Note: the PDK is modified. The flow below ran on ASAP7 with modified .lib files, in which the cells' delays, pin capacitances and power were randomly rescaled. The results are therefore not those of the original ASAP7. The other PDK files (.lef, .gds, wire RC) are unchanged.

### config.mk
export PLATFORM = asap7
export DESIGN_NAME = ram_arbiter_flat
export DESIGN_NICKNAME = d
export VERILOG_FILES = /design/src/rtl/ram_arbiter_if.sv /design/src/rtl/ram_arbiter.sv /design/src/flat_wrapper.sv
export SDC_FILE = /design/constraint.sdc
export NUM_CORES = 1
export LEC_CHECK = 0
export BC_NLDM_LIB_FILES = /design/modified/asap7sc7p5t_AO_RVT_FF_nldm_211120.lib /design/modified/asap7sc7p5t_INVBUF_RVT_FF_nldm_220122.lib /design/modified/asap7sc7p5t_OA_RVT_FF_nldm_211120.lib /design/modified/asap7sc7p5t_SIMPLE_RVT_FF_nldm_211120.lib /design/modified/asap7sc7p5t_SEQ_RVT_FF_nldm_220123.lib
export BUFFER_PORTS_ARGS = -buffer_cell BUFx2_ASAP7_75t_R
export CAP_MARGIN = 30
export CORE_ASPECT_RATIO = 1.5
export CORE_UTILIZATION = 45
export CORNER = BC
export CTS_CLUSTER_SIZE = 8
export DETAILED_ROUTE_END_ITERATION = 16
export PLACE_DENSITY = 0.86
export RECOVER_POWER = 50
export SLEW_MARGIN = 20
export SYNTH_ARGS = -nofsm -noshare
export SYNTH_HDL_FRONTEND = slang
export SYNTH_SLANG_ARGS = --single-unit
### constraint.sdc
# times in ps, capacitances in fF
create_clock -name clk -period 310 [get_ports clk]
set_clock_uncertainty 10 [all_clocks]
set_input_delay 31 -clock clk [delete_from_list [all_inputs] [get_ports clk]]
set_output_delay 31 -clock clk [all_outputs]
set_load 2 [all_outputs]
### src/rtl/ram_arbiter_if.sv
// Valid/ready memory transaction bundle shared by the arbiter's request ports.
// The master drives the request and the slave returns the ready pulse and read data.
interface ram_arbiter_if;
    logic        valid;
    logic [31:0] addr;
    logic [3:0]  wstrb;
    logic [31:0] wdata;
    logic        ready;
    logic [31:0] rdata;

    modport master (
        output valid,
        output addr,
        output wstrb,
        output wdata,
        input  ready,
        input  rdata
    );

    modport slave (
        input  valid,
        input  addr,
        input  wstrb,
        input  wdata,
        output ready,
        output rdata
    );
endinterface

### src/rtl/ram_arbiter.sv
// Two-port arbiter/sequencer for the single-port synchronous RAM (IDLE/ISSUE/DONE).
// Define RAM_ARB_ROUND_ROBIN_EN for round-robin ties; otherwise port 0 has fixed priority.
module ram_arbiter #(
    parameter int WORDS = 256
) (
    input  logic               clk,
    input  logic               reset,
    ram_arbiter_if.slave       m0,
    ram_arbiter_if.slave       m1,
    output logic [3:0]         ram_wen,
    output logic [21:0]        ram_addr,
    output logic [31:0]        ram_wdata,
    input  logic [31:0]        ram_rdata,
    output logic               busy,
    output logic               grant
);

    typedef enum logic [1:0] {
        IDLE,
        ISSUE,
        DONE
    } state_t;

    localparam logic [22:0] WORDS_W = 23'(WORDS);

    state_t      state;
    logic        rdy0;
    logic        rdy1;
    logic        oor;

    logic        pick1;
    logic [31:0] sel_addr;
    logic [3:0]  sel_wstrb;
    logic [31:0] sel_wdata;
    logic        sel_oor;
    logic        unused_addr_lsbs;

`ifdef RAM_ARB_ROUND_ROBIN_EN
    // Port last granted; reset to 1 so port 0 wins the first tie.
    logic last;

    always_comb begin
        pick1 = m1.valid & (~m0.valid | ~last);
    end
`else
    always_comb begin
        pick1 = m1.valid & ~m0.valid;
    end
`endif

    always_comb begin
        sel_addr  = pick1 ? m1.addr  : m0.addr;
        sel_wstrb = pick1 ? m1.wstrb : m0.wstrb;
        sel_wdata = pick1 ? m1.wdata : m0.wdata;
        sel_oor   = (sel_addr[31:24] != 8'd0) ||
                    ({1'b0, sel_addr[23:2]} >= WORDS_W);
    end

    assign unused_addr_lsbs = ^sel_addr[1:0];

    always_ff @(posedge clk) begin
        if (reset) begin
            state     <= IDLE;
            rdy0      <= 1'b0;
            rdy1      <= 1'b0;
            oor       <= 1'b0;
            busy      <= 1'b0;
            grant     <= 1'b0;
            ram_wen   <= 4'd0;
            ram_addr  <= 22'd0;
            ram_wdata <= 32'd0;
`ifdef RAM_ARB_ROUND_ROBIN_EN
            last      <= 1'b1;
`endif
        end else begin
            unique case (state)
                IDLE: begin
                    if (m0.valid || m1.valid) begin
                        grant     <= pick1;
                        ram_addr  <= sel_addr[23:2];
                        ram_wdata <= sel_wdata;
                        // Out-of-range writes never reach the RAM.
                        ram_wen   <= sel_oor ? 4'd0 : sel_wstrb;
                        oor       <= sel_oor;
                        busy      <= 1'b1;
                        state     <= ISSUE;
`ifdef RAM_ARB_ROUND_ROBIN_EN
                        last      <= pick1;
`endif
                    end
                end
                ISSUE: begin
                    ram_wen <= 4'd0;
                    rdy0    <= ~grant;
                    rdy1    <= grant;
                    state   <= DONE;
                end
                DONE: begin
                    rdy0  <= 1'b0;
                    rdy1  <= 1'b0;
                    busy  <= 1'b0;
                    state <= IDLE;
                end
                default: begin
                    state <= IDLE;
                end
            endcase
        end
    end

    // RAM output is only meaningful during the ready cycle.
    assign m0.ready = rdy0;
    assign m1.ready = rdy1;
    assign m0.rdata = (rdy0 && !oor) ? ram_rdata : 32'd0;
    assign m1.rdata = (rdy1 && !oor) ? ram_rdata : 32'd0;

endmodule
### src/flat_wrapper.sv
// flat-port wrapper written by rule: the top's interface ports become plain ports
module ram_arbiter_flat 
#(
    parameter int WORDS = 256
)
  (clk, reset, ram_wen, ram_addr, ram_wdata, ram_rdata, busy, grant, m0_valid, m0_addr, m0_wstrb, m0_wdata, m0_ready, m0_rdata, m1_valid, m1_addr, m1_wstrb, m1_wdata, m1_ready, m1_rdata);
  ram_arbiter_if m0_i ();
  ram_arbiter_if m1_i ();
  input  logic clk;
  input  logic reset;
  output logic [3:0] ram_wen;
  output logic [21:0] ram_addr;
  output logic [31:0] ram_wdata;
  input  logic [31:0] ram_rdata;
  output logic busy;
  output logic grant;
  input wire logic [$bits(m0_i.valid)-1:0] m0_valid;
  input wire logic [$bits(m0_i.addr)-1:0] m0_addr;
  input wire logic [$bits(m0_i.wstrb)-1:0] m0_wstrb;
  input wire logic [$bits(m0_i.wdata)-1:0] m0_wdata;
  output wire logic [$bits(m0_i.ready)-1:0] m0_ready;
  output wire logic [$bits(m0_i.rdata)-1:0] m0_rdata;
  input wire logic [$bits(m1_i.valid)-1:0] m1_valid;
  input wire logic [$bits(m1_i.addr)-1:0] m1_addr;
  input wire logic [$bits(m1_i.wstrb)-1:0] m1_wstrb;
  input wire logic [$bits(m1_i.wdata)-1:0] m1_wdata;
  output wire logic [$bits(m1_i.ready)-1:0] m1_ready;
  output wire logic [$bits(m1_i.rdata)-1:0] m1_rdata;
  assign m0_i.valid = m0_valid;
  assign m0_i.addr = m0_addr;
  assign m0_i.wstrb = m0_wstrb;
  assign m0_i.wdata = m0_wdata;
  assign m0_ready = m0_i.ready;
  assign m0_rdata = m0_i.rdata;
  assign m1_i.valid = m1_valid;
  assign m1_i.addr = m1_addr;
  assign m1_i.wstrb = m1_wstrb;
  assign m1_i.wdata = m1_wdata;
  assign m1_ready = m1_i.ready;
  assign m1_rdata = m1_i.rdata;
  ram_arbiter #(.WORDS(WORDS)) u_core (.clk(clk), .reset(reset), .m0(m0_i), .m1(m1_i), .ram_wen(ram_wen), .ram_addr(ram_addr), .ram_wdata(ram_wdata), .ram_rdata(ram_rdata), .busy(busy), .grant(grant));
endmodule
### asap7_excerpts/config.mk
# Some lines of asap7/config.mk
# The design's config.mk overrides what is set with ?=.
export DONT_USE_CELLS          = *x1p*_ASAP7* *xp*_ASAP7*
export DONT_USE_CELLS          += SDF* ICG*
export IO_PLACER_H             ?= M4
export IO_PLACER_V             ?= M5
export MIN_ROUTING_LAYER       ?= M2
export MIN_CLK_ROUTING_LAYER   ?= M4
export MAX_ROUTING_LAYER       ?= M7
### asap7_excerpts/tech.lef
# Some lines of asap7/lef/asap7_tech_1x_201209.lef
LAYER M1
  TYPE ROUTING ;
  DIRECTION VERTICAL ;
  PITCH 0.036 ;
  WIDTH 0.018 ;
END M1
LAYER M2
  TYPE ROUTING ;
  DIRECTION HORIZONTAL ;
  WIDTH 0.018 ;
  PITCH 0.045 0.036 ;
END M2
LAYER M3
  TYPE ROUTING ;
  DIRECTION VERTICAL ;
  PITCH 0.036 ;
  WIDTH 0.018 ;
END M3
LAYER M4
  TYPE ROUTING ;
  DIRECTION HORIZONTAL ;
  PITCH 0.048 ;
  WIDTH 0.024 ;
END M4
LAYER M5
  TYPE ROUTING ;
  DIRECTION VERTICAL ;
  PITCH 0.048 ;
  WIDTH 0.024 ;
END M5
LAYER M6
  TYPE ROUTING ;
  DIRECTION HORIZONTAL ;
  PITCH 0.064 ;
  WIDTH 0.032 ;
END M6
LAYER M7
  TYPE ROUTING ;
  DIRECTION VERTICAL ;
  PITCH 0.064 ;
  WIDTH 0.032 ;
  TYPE ROUTING ;
  DIRECTION VERTICAL ;
END M7
# Some lines of asap7/lef/asap7sc7p5t_28_R_1x_220121a.lef
SITE asap7sc7p5t
  CLASS CORE ;
  SIZE 0.054 BY 0.270 ;
END asap7sc7p5t
### asap7_excerpts/setRC.tcl
# Some lines of asap7/setRC.tcl
# Resistance in kohm and capacitance in fF, per um of wire. Final timing uses extracted values instead.
set_layer_rc -layer M2 -resistance 4.62311E-02 -capacitance 1.84542E-01
set_layer_rc -layer M3 -resistance 3.63251E-02 -capacitance 1.53955E-01
set_layer_rc -layer M4 -resistance 2.03083E-02 -capacitance 1.89434E-01
set_layer_rc -layer M5 -resistance 1.93005E-02 -capacitance 1.71593E-01
set_layer_rc -layer M6 -resistance 1.18619E-02 -capacitance 1.76146E-01
set_layer_rc -layer M7 -resistance 1.25311E-02 -capacitance 1.47030E-01
set_wire_rc -signal -resistance 3.23151E-02 -capacitance 1.73323E-01
set_wire_rc -clock -resistance 5.13971E-02 -capacitance 1.44549E-01
### asap7_excerpts/modified/cells.lib
/* modified .lib: these are not the original PDK's values */
/* An excerpt, not the whole library; the values are the modified ones that the flow read. It holds,
   for a selection of cell families, the type with the most total area after synthesis. It also
   covers part of the worst setup path after synthesis. Delay tables are given for some arcs of that
   path, cut to the rows and columns near its slews and loads. Where several tables fit an arc's
   edges, the slowest sets its delay; tables that set no delay on this path are left out. The other
   tables are samples, cut to their first index points. Units and nominal conditions, the same in
   each file, are given once. Everything else is left out. */
/* /design/modified/asap7sc7p5t_AO_RVT_FF_nldm_211120.lib (modified) */
library (asap7sc7p5t_AO_RVT_FF_nldm_211120) {
  delay_model : table_lookup;
  capacitive_load_unit (1,ff);
  leakage_power_unit : "1pW";
  time_unit : "1ps";
  voltage_unit : "1V";
  nom_voltage : 0.77;
  lu_table_template (delay_template_7x7_x1) {
    variable_1 : input_net_transition;
    variable_2 : total_output_net_capacitance;
  }
  power_lut_template (power_template_7x7_x1) {
    variable_1 : input_transition_time;
    variable_2 : total_output_net_capacitance;
  }
  cell (AO21x1_ASAP7_75t_R) {
    area : 0.08748;
    leakage_power () {
      value : 112.361;
    }
    pin (Y) {
      direction : output;
      function : "(A1 * A2) + (B)";
      timing () {
        related_pin : "A2";
        timing_sense : positive_unate;
        timing_type : combinational;
        cell_fall (delay_template_7x7_x1) {
          index_1 ("5, 10, 20, 40");
          index_2 ("0.72, 1.44");
          values ( \
            "18.3879, 21.3399", \
            "20.2569, 23.1977", \
            "23.7876, 26.7696", \
            "28.7916, 31.8591" \
          );
        }
      }
      internal_power () {
        related_pin : "B";
        when : "(!A1 * !A2)";
        rise_power (power_template_7x7_x1) {
          index_1 ("5, 10");
          index_2 ("0.72, 1.44, 2.88");
          values ( \
            "0.140756, 0.147378, 0.153121", \
            "0.133998, 0.139447, 0.14539" \
          );
        }
      }
    }
    pin (A1) {
      direction : input;
      capacitance : 0.719209;
      rise_capacitance : 0.719209;
      fall_capacitance : 0.709453;
    }
    pin (A2) {
      direction : input;
      capacitance : 0.735641;
      rise_capacitance : 0.735641;
      fall_capacitance : 0.735441;
    }
    pin (B) {
      direction : input;
      capacitance : 0.735977;
      rise_capacitance : 0.727109;
      fall_capacitance : 0.735977;
    }
  }
}
/* /design/modified/asap7sc7p5t_INVBUF_RVT_FF_nldm_220122.lib (modified) */
library (asap7sc7p5t_INVBUF_RVT_FF_nldm_211120) {
  lu_table_template (delay_template_7x7_x1) {
    variable_1 : input_net_transition;
    variable_2 : total_output_net_capacitance;
  }
  cell (BUFx2_ASAP7_75t_R) {
    area : 0.0729;
    leakage_power () {
      value : 143.515;
    }
    pin (Y) {
      direction : output;
      function : "A";
    }
    pin (A) {
      direction : input;
      capacitance : 0.536649;
      rise_capacitance : 0.536649;
      fall_capacitance : 0.536337;
    }
  }
  cell (BUFx3_ASAP7_75t_R) {
    area : 0.08748;
    pin (Y) {
      direction : output;
      function : "A";
      timing () {
        related_pin : "A";
        timing_sense : positive_unate;
        timing_type : combinational;
        cell_fall (delay_template_7x7_x1) {
          index_1 ("5, 10, 20");
          index_2 ("5.76, 11.52");
          values ( \
            "20.9577, 27.0507", \
            "23.0002, 29.0957", \
            "26.9189, 33.0307" \
          );
        }
      }
    }
    pin (A) {
      direction : input;
      capacitance : 0.644967;
      rise_capacitance : 0.64483;
      fall_capacitance : 0.644967;
    }
  }
  cell (INVx1_ASAP7_75t_R) {
    area : 0.04374;
    leakage_power () {
      value : 70.7772;
    }
    pin (Y) {
      direction : output;
      function : "!A";
      timing () {
        related_pin : "A";
        timing_sense : negative_unate;
        timing_type : combinational;
        cell_rise (delay_template_7x7_x1) {
          index_1 ("5, 10, 20");
          index_2 ("0.72, 1.44");
          values ( \
            "9.26651, 12.79", \
            "11.9035, 15.7903", \
            "15.6354, 20.7983" \
          );
        }
      }
    }
    pin (A) {
      direction : input;
      capacitance : 0.629019;
      rise_capacitance : 0.628984;
      fall_capacitance : 0.629019;
    }
  }
}
/* /design/modified/asap7sc7p5t_OA_RVT_FF_nldm_211120.lib (modified) */
library (asap7sc7p5t_OA_RVT_FF_nldm_211120) {
  lu_table_template (delay_template_7x7_x1) {
    variable_1 : input_net_transition;
    variable_2 : total_output_net_capacitance;
  }
  cell (OA211x2_ASAP7_75t_R) {
    area : 0.11664;
    leakage_power () {
      value : 277.971;
    }
    pin (Y) {
      direction : output;
      function : "(A1 * B * C) + (A2 * B * C)";
      timing () {
        related_pin : "B";
        timing_sense : positive_unate;
        timing_type : combinational;
        when : "(A1 * A2 * C)";
        cell_fall (delay_template_7x7_x1) {
          index_1 ("5, 10, 20");
          index_2 ("1.44, 2.88");
          values ( \
            "40.6577, 45.2352", \
            "43.1757, 47.7479", \
            "48.1487, 52.7274" \
          );
        }
      }
    }
    pin (A1) {
      direction : input;
      capacitance : 0.519519;
      rise_capacitance : 0.515173;
      fall_capacitance : 0.519519;
    }
    pin (A2) {
      direction : input;
      capacitance : 0.547602;
      rise_capacitance : 0.547264;
      fall_capacitance : 0.547602;
    }
    pin (B) {
      direction : input;
      capacitance : 0.419536;
      rise_capacitance : 0.419536;
      fall_capacitance : 0.413079;
    }
    pin (C) {
      direction : input;
      capacitance : 0.429371;
      rise_capacitance : 0.429371;
      fall_capacitance : 0.421576;
    }
  }
}
/* /design/modified/asap7sc7p5t_SIMPLE_RVT_FF_nldm_211120.lib (modified) */
library (asap7sc7p5t_SIMPLE_RVT_FF_nldm_250407) {
  lu_table_template (delay_template_7x7) {
    variable_1 : input_net_transition;
    variable_2 : total_output_net_capacitance;
  }
  power_lut_template (power_template_7x7) {
    variable_1 : input_transition_time;
    variable_2 : total_output_net_capacitance;
  }
  cell (AND2x4_ASAP7_75t_R) {
    area : 0.1458;
    pin (Y) {
      direction : output;
      function : "(A * B)";
      timing () {
        related_pin : "A";
        timing_sense : positive_unate;
        timing_type : combinational;
        cell_fall (delay_template_7x7) {
          index_1 ("20, 40, 80, 160");
          index_2 ("2.88, 5.76");
          values ( \
            "30.8379, 34.4056", \
            "39.0162, 42.7472", \
            "50.6411, 54.6552", \
            "67.4366, 71.8501" \
          );
        }
      }
    }
    pin (A) {
      direction : input;
      capacitance : 0.981612;
      rise_capacitance : 0.981612;
      fall_capacitance : 0.961942;
    }
    pin (B) {
      direction : input;
      capacitance : 0.945951;
      rise_capacitance : 0.944272;
      fall_capacitance : 0.945951;
    }
  }
  cell (AND3x1_ASAP7_75t_R) {
    area : 0.08748;
    cell_leakage_power : 115.423;
    leakage_power () {
      value : 115.423;
    }
    pin (Y) {
      direction : output;
      function : "(A * B * C)";
      internal_power () {
        related_pin : "C";
        rise_power (power_template_7x7) {
          index_1 ("5, 10, 20");
          index_2 ("0.72, 1.44");
          values ( \
            "0.543187, 0.557939", \
            "0.52717, 0.541763", \
            "0.51231, 0.521856" \
          );
        }
      }
    }
    pin (A) {
      direction : input;
      capacitance : 0.56839;
      rise_capacitance : 0.567607;
      fall_capacitance : 0.56839;
    }
    pin (B) {
      direction : input;
      capacitance : 0.532829;
      rise_capacitance : 0.532829;
      fall_capacitance : 0.52311;
    }
    pin (C) {
      direction : input;
      capacitance : 0.561513;
      rise_capacitance : 0.561513;
      fall_capacitance : 0.551126;
    }
  }
  cell (NAND2x1_ASAP7_75t_R) {
    area : 0.08748;
    cell_leakage_power : 95.6599;
    leakage_power () {
      value : 95.6599;
    }
    pin (Y) {
      direction : output;
      function : "(!A) + (!B)";
      timing () {
        related_pin : "A";
        timing_sense : negative_unate;
        timing_type : combinational;
        cell_rise (delay_template_7x7) {
          index_1 ("5, 10, 20");
          index_2 ("0.72, 1.44");
          values ( \
            "11.8651, 14.9285", \
            "14.3728, 17.4545", \
            "18.8103, 22.4771" \
          );
        }
      }
    }
    pin (A) {
      direction : input;
      capacitance : 1.08977;
      rise_capacitance : 1.08977;
      fall_capacitance : 1.05576;
    }
    pin (B) {
      direction : input;
      capacitance : 1.09136;
      rise_capacitance : 1.08973;
      fall_capacitance : 1.09136;
    }
  }
  cell (NOR2x1_ASAP7_75t_R) {
    area : 0.08748;
    cell_leakage_power : 121.563;
    leakage_power () {
      value : 121.563;
    }
    pin (Y) {
      direction : output;
      function : "(!A * !B)";
      timing () {
        related_pin : "A";
        timing_sense : negative_unate;
        timing_type : combinational;
        cell_rise (delay_template_7x7) {
          index_1 ("5, 10, 20");
          index_2 ("0.72, 1.44");
          values ( \
            "6.58985, 8.42458", \
            "7.77353, 9.66682", \
            "9.29849, 11.5558" \
          );
        }
      }
    }
    pin (A) {
      direction : input;
      capacitance : 1.1766;
      rise_capacitance : 1.13697;
      fall_capacitance : 1.1766;
    }
    pin (B) {
      direction : input;
      capacitance : 1.19253;
      rise_capacitance : 1.19253;
      fall_capacitance : 1.19041;
    }
  }
  cell (OR4x1_ASAP7_75t_R) {
    area : 0.10206;
    cell_leakage_power : 150.238;
    leakage_power () {
      value : 150.238;
    }
    pin (Y) {
      direction : output;
      function : "(A) + (B) + (C) + (D)";
      timing () {
        related_pin : "A";
        timing_sense : positive_unate;
        timing_type : combinational;
        cell_rise (delay_template_7x7) {
          index_1 ("5, 10");
          index_2 ("0.72, 1.44");
          values ( \
            "10.7739, 12.9985", \
            "12.3133, 14.5406" \
          );
        }
      }
    }
    pin (A) {
      direction : input;
      capacitance : 0.604376;
      rise_capacitance : 0.604376;
      fall_capacitance : 0.60295;
    }
    pin (B) {
      direction : input;
      capacitance : 0.564553;
      rise_capacitance : 0.553972;
      fall_capacitance : 0.564553;
    }
    pin (C) {
      direction : input;
      capacitance : 0.563347;
      rise_capacitance : 0.551693;
      fall_capacitance : 0.563347;
    }
    pin (D) {
      direction : input;
      capacitance : 0.580008;
      rise_capacitance : 0.567336;
      fall_capacitance : 0.580008;
    }
  }
}
/* /design/modified/asap7sc7p5t_SEQ_RVT_FF_nldm_220123.lib (modified) */
library (asap7sc7p5t_SEQ_RVT_FF_nldm_220123) {
  lu_table_template (delay_template_7x7) {
    variable_1 : input_net_transition;
    variable_2 : total_output_net_capacitance;
  }
  power_lut_template (passive_power_template_7x1) {
    variable_1 : input_transition_time;
  }
  cell (DFFHQNx1_ASAP7_75t_R) {
    area : 0.2916;
    leakage_power () {
      value : 260.708;
    }
    pin (QN) {
      direction : output;
      function : "IQN";
      timing () {
        related_pin : "CLK";
        timing_sense : non_unate;
        timing_type : rising_edge;
        cell_fall (delay_template_7x7) {
          index_1 ("5, 10");
          index_2 ("1.44, 2.88, 5.76");
          values ( \
            "49.3888, 57.3604, 69.5872", \
            "51.4976, 59.4711, 71.6965" \
          );
        }
      }
    }
    pin (CLK) {
      direction : input;
      capacitance : 0.51157;
      rise_capacitance : 0.5071;
      fall_capacitance : 0.51157;
      internal_power () {
        when : "(!D * !QN)";
        fall_power (passive_power_template_7x1) {
          index_1 ("5, 10");
          values ( \
            "1.00731, 0.999183" \
          );
        }
      }
    }
    pin (D) {
      direction : input;
      capacitance : 0.608923;
      rise_capacitance : 0.608923;
      fall_capacitance : 0.606871;
    }
    ff (IQN,IQNN) {
      clocked_on : "CLK";
      next_state : "!D";
    }
  }
}
# results with the modified .lib
* Cells and area after synthesis, for the excerpt's cell types
** Instances and area
- DFFHQNx1 :: number 65, total area 18.954 um2
- AND3x1 :: number 129, total area 11.285 um2
- AO21x1 :: number 121, total area 10.585 um2
- OA211x2 :: number 54, total area 6.299 um2
- BUFx2 :: number 45, total area 3.280 um2
- INVx1 :: number 68, total area 2.974 um2
- OR4x1 :: number 11, total area 1.123 um2
- BUFx3 :: number 10, total area 0.875 um2
- NOR2x1 :: number 6, total area 0.525 um2
- NAND2x1 :: number 3, total area 0.262 um2
- AND2x4 :: number 1, total area 0.146 um2
- other types (13) :: number 23, total area 2.610 um2
- total :: number 536, total area 58.918 um2

* Worst setup path after synthesis, arc by arc
Ideal clock, no wire load.
** Launch
- Kind :: reg2reg
- Launch clock arrival :: 0.0 ps
** Arc by arc
- DFFHQNx1 :: timing arc CLK->QN, edges rise->fall, input transition 0.0 ps, load 4.65 fF, cell delay 62.7 ps, output arrival 62.7 ps
- AND2x4 :: timing arc A->Y, edges fall->fall, input transition 45.5 ps, load 3.35 fF, cell delay 41.2 ps, output arrival 104.0 ps
- BUFx3 :: timing arc A->Y, edges fall->fall, input transition 14.3 ps, load 7.53 fF, cell delay 26.6 ps, output arrival 130.6 ps
- BUFx3 :: timing arc A->Y, edges fall->fall, input transition 19.9 ps, load 7.35 fF, cell delay 28.6 ps, output arrival 159.1 ps
- AO21x1 :: timing arc A2->Y, edges fall->fall, input transition 19.7 ps, load 0.41 fF, cell delay 22.4 ps, output arrival 181.5 ps
- OA211x2 :: timing arc B->Y, edges fall->fall, input transition 8.5 ps, load 0.61 fF, cell delay 39.8 ps, output arrival 221.3 ps
** End of the path
- Arrival time :: 221.3 ps
- Required time :: 283.6 ps
- Setup slack :: 62.3 ps

# results with the modified .lib
==> results.md <==
| Quantity | Reported |
|:---|:---|
| Result of the run | finished clean |
| # Post-CTS Setup Buffers | 0 |
| Startpoint types | register |
| Dominant combinational cell family by area after synthesis | compound AO/OA/AOI/OAI gates |
| Number of primary I/O pins | 298 |
| Final cell count without fillers | 912 |
| Area taken by multi-input logic gates | 32.4 sq um |
| Setup violation total in the final timing report | 0 |
| Maximum fanout count along the critical path | 33 |
| Port buffer count | 293 |
| Final Cell Area | 82.8 sq um |
| Number of nets in the finished design | 977 |
| Syn avg cell area | 0.110 sq um |
| Clock root buffer master | BUFx4_ASAP7_75t_R |
| Clock transition at the registers of the reported paths | 19 ps |
| Xor/xnor cell area share of the yosys netlist | 0% |
| Wire length per cell | 2.06 um |
| Number of buffers inserted during clock tree synthesis | 9 |
| Routed vias | 6230 |
| Worst slew margin relative to its limit | 53.2% |
| Setup TNS | 0 ps |
| Storage cell area | 19.0 sq um |
| Sequential fraction of the synthesis area | 32.2% |
| Weighted congestion reported at the end of routability-driven placement | 0.596 |
| Syn Nets | 708 |
| Initial DRC count | 204 |
| Via count of the first global-routing pass | 5977 |
| Yosys warns | 1 |
| Min Tclk post-route | 298 ps |
| Post-DP HPWL | 1510 um |
| Worst hold path type | in -> reg |
| Max-slew violation count | 0 |
| Number of instances in the synthesized netlist | 536 |
| Most common library cell in the layout ignoring fill and taps | BUFx2_ASAP7_75t_R |
| Antenna violation net count after detailed routing | 0 |
| Worst-Margin Slew | 150 ps |
| Fraction of layout cells with a size suffix above 1 | 49.0% |
| Core Rows | 51 |
| Count of max-cap constraint violations | 0 |
| Ant diodes | 0 |
| Initial cell density of the core | 46.1% |
| Required time of the critical path | 269 ps |
| GRT Total Usage | 12.2% |
| Area of the die | 182 sq um |
| Power density of the placed cells | 14700 mW/mm^2 |
| Final period util | 96.1% |
| Crit end category | output pin |
| Cell Area, Placed | 80.8 sq um |
| Most frequent cells in the layout | 302 x BUFx2_ASAP7_75t_R, 129 x AND3x1_ASAP7_75t_R, 121 x AO21x1_ASAP7_75t_R, 67 x INVx1_ASAP7_75t_R, 64 x DFFHQNx1_ASAP7_75t_R |
| Highest achievable clock rate | 3.36 GHz |
| Utilization of the core after routing | 64.7% |
| Vert. Die Dim | 16.0 um |
| First-pass GRT wire length | 2870 um |
| Share of the synthesized area in compound gates (AO/OA/AOI/OAI) | 30.6% |
| Max IR drop VDD | 4.13 mV |
| Ratio of routed vias to standard cells | 6.83 |
| Number of iterations in the first detailed-routing pass | 4 |
| Number of sinks handled by clock tree synthesis | 65 |
| Static Leakage | 87.5 nW |
| Post-synthesis share of cell area spent on and, or, nand and nor gates | 24.4% |
| Max Root-Sink Buffers | 2 |
| Number of failing hold endpoints at the final stage | 0 |
| RSZ-0062 raised after global routing | false |
| Maximum number of pins on one net before global-route repair | 56 |
| Clock insertion delay at the later pin of the skew report | 58 ps |
| Worst endpoint data arrival time | 257 ps |
| FF+latch count, synth | 65 |
| Floorplan die width | 11.3 um |
| Area inside the core boundary | 128 sq um |
| Deepest level of the CTS H-tree | 3 |
| Global route overflow | 0 |
| Number of library cell types mapped by synthesis | 24 |
| Crit Path Class | reg -> out |
| TritonCTS clock tree | built |
| Total routed wirelength | 1880 um |
| Cell total after placement | 893 |
| Cell area after synthesis | 58.9 sq um |
| Total of fill cells in the finished design | 743 |
| Number of design rule violations left after detail routing | 0 |
| Area Overhead vs Synth | 40.5% |
| Synthesized-area fraction occupied by adder cells | 0% |
-- worst max-delay path, stage by stage, from the launching register on --
cell and delay [ps]:
DFFHQNx1_ASAP7_75t_R 49, INVx1_ASAP7_75t_R 23, BUFx3_ASAP7_75t_R 41, AND3x1_ASAP7_75t_R 49
BUFx2_ASAP7_75t_R 24
-- cells in the mapped netlist --
library cell            n  area [sq um]
OA21x2_ASAP7_75t_R      1         0.102
OR4x1_ASAP7_75t_R      11          1.12
AOI21x1_ASAP7_75t_R     1         0.117
AND2x2_ASAP7_75t_R      2         0.175
BUFx2_ASAP7_75t_R      45          3.28
AND3x1_ASAP7_75t_R    129          11.3
AO21x1_ASAP7_75t_R    121          10.6
NAND2x2_ASAP7_75t_R     1         0.146
NAND2x1_ASAP7_75t_R     3         0.262
OR2x2_ASAP7_75t_R       3         0.262
DFFHQNx1_ASAP7_75t_R   65          19.0
OA211x2_ASAP7_75t_R    54          6.30
INVx4_ASAP7_75t_R       1        0.0875
AND2x4_ASAP7_75t_R      1         0.146
INVx1_ASAP7_75t_R      68          2.97
NOR2x1_ASAP7_75t_R      6         0.525
AO221x1_ASAP7_75t_R     2         0.292
AOI211x1_ASAP7_75t_R    1         0.175
OR5x1_ASAP7_75t_R       1         0.117
OR3x1_ASAP7_75t_R       4         0.350
BUFx4f_ASAP7_75t_R      3         0.350
BUFx3_ASAP7_75t_R      10         0.875
AOI221x1_ASAP7_75t_R    1         0.204
OAI21x1_ASAP7_75t_R     2         0.233
-- worst paths after layout --
| kind | slack [ps] | from | to | cells past startpoint |
|---|---|---|---|---|
| max reg2reg | 17 | u_core.state[0] | u_core.ram_addr[1] | 4 |
| min reg2reg | 57 | u_core.grant | u_core.m1.ready | 2 |
| max | 12 | u_core.m1.ready | m1_rdata[1] | 4 |
| min | 6 | m0_valid | u_core.grant | 3 |
-- report_power, final --
| group | switching [mW] | internal (mW) | leakage, nW |
|---|---|---|---|
| combinational | 0.160 | 0.239 | 66.9 |
| clock | 0.109 | 0.198 | 2.49 |
| sequential | 0.0122 | 0.498 | 18.1 |
-- layer usage --
metal / global-route usage [%] / wire length [um]
M5: 8.13 / 192
M2: 24.2 / 573
M3: 22.2 / 830
M7: 0 / 0
M6: 0 / 0
M4: 5.91 / 279
-- cell type report --
| class | instances | share of cell area, % |
|---|---|---|
| clock buffers | 15 | 2.18 |
| inverters | 69 | 3.72 |
| well taps | 102 | 3.59 |
| flip-flops and latches | 65 | 22.9 |
| clock inverters | 1 | 0.0881 |
| multi-input cells | 344 | 39.1 |
| repair buffers | 316 | 28.3 |
-- timing repair --
| item | 4_1_cts | 5_1_grt |
|---|---|---|
| hold buffers | 3 | 0 |
| endpoints found under the setup margin | 45 | 0 |
| hold endpoints to repair | 3 | 0 |
| resized for setup | 1 | 0 |
-- metrics by stage --
stage | power [mW] | hold slack (ps) | worst slack [ps]
after detailed placement | 0.925 | 43.2 | 27.0
after global placement | 0.920 | 42.9 | 30.4
after floorplan | 0.790 | 38.9 | 62.3
after CTS | 1.22 | 4.23 | 17.8
after global routing | 1.25 | 3.85 | 6.15
final | 1.22 | 5.79 | 12.2
-- logic make-up (layout without fill, tap and decap cells) --
| group | Yosys count | after routing |
|---|---|---|
| AOI/OAI and AO/OA | 183 | 183 |
| and+or+nand+nor | 161 | 161 |
| buffers and inverters | 127 | 401 |
| DFF | 65 | 65 |
-- sequential cells by signal, indices dropped and copies added, names as in the netlist --
signal	cells
u_core.ram_wdata	32
u_core.state	2
u_core.m0.ready	1
u_core.grant	1
u_core.ram_wen	4
u_core.m1.ready	1
u_core.ram_addr	22
u_core.oor	1
u_core.busy	1
Note: power is estimated with default switching activity, not from simulation.
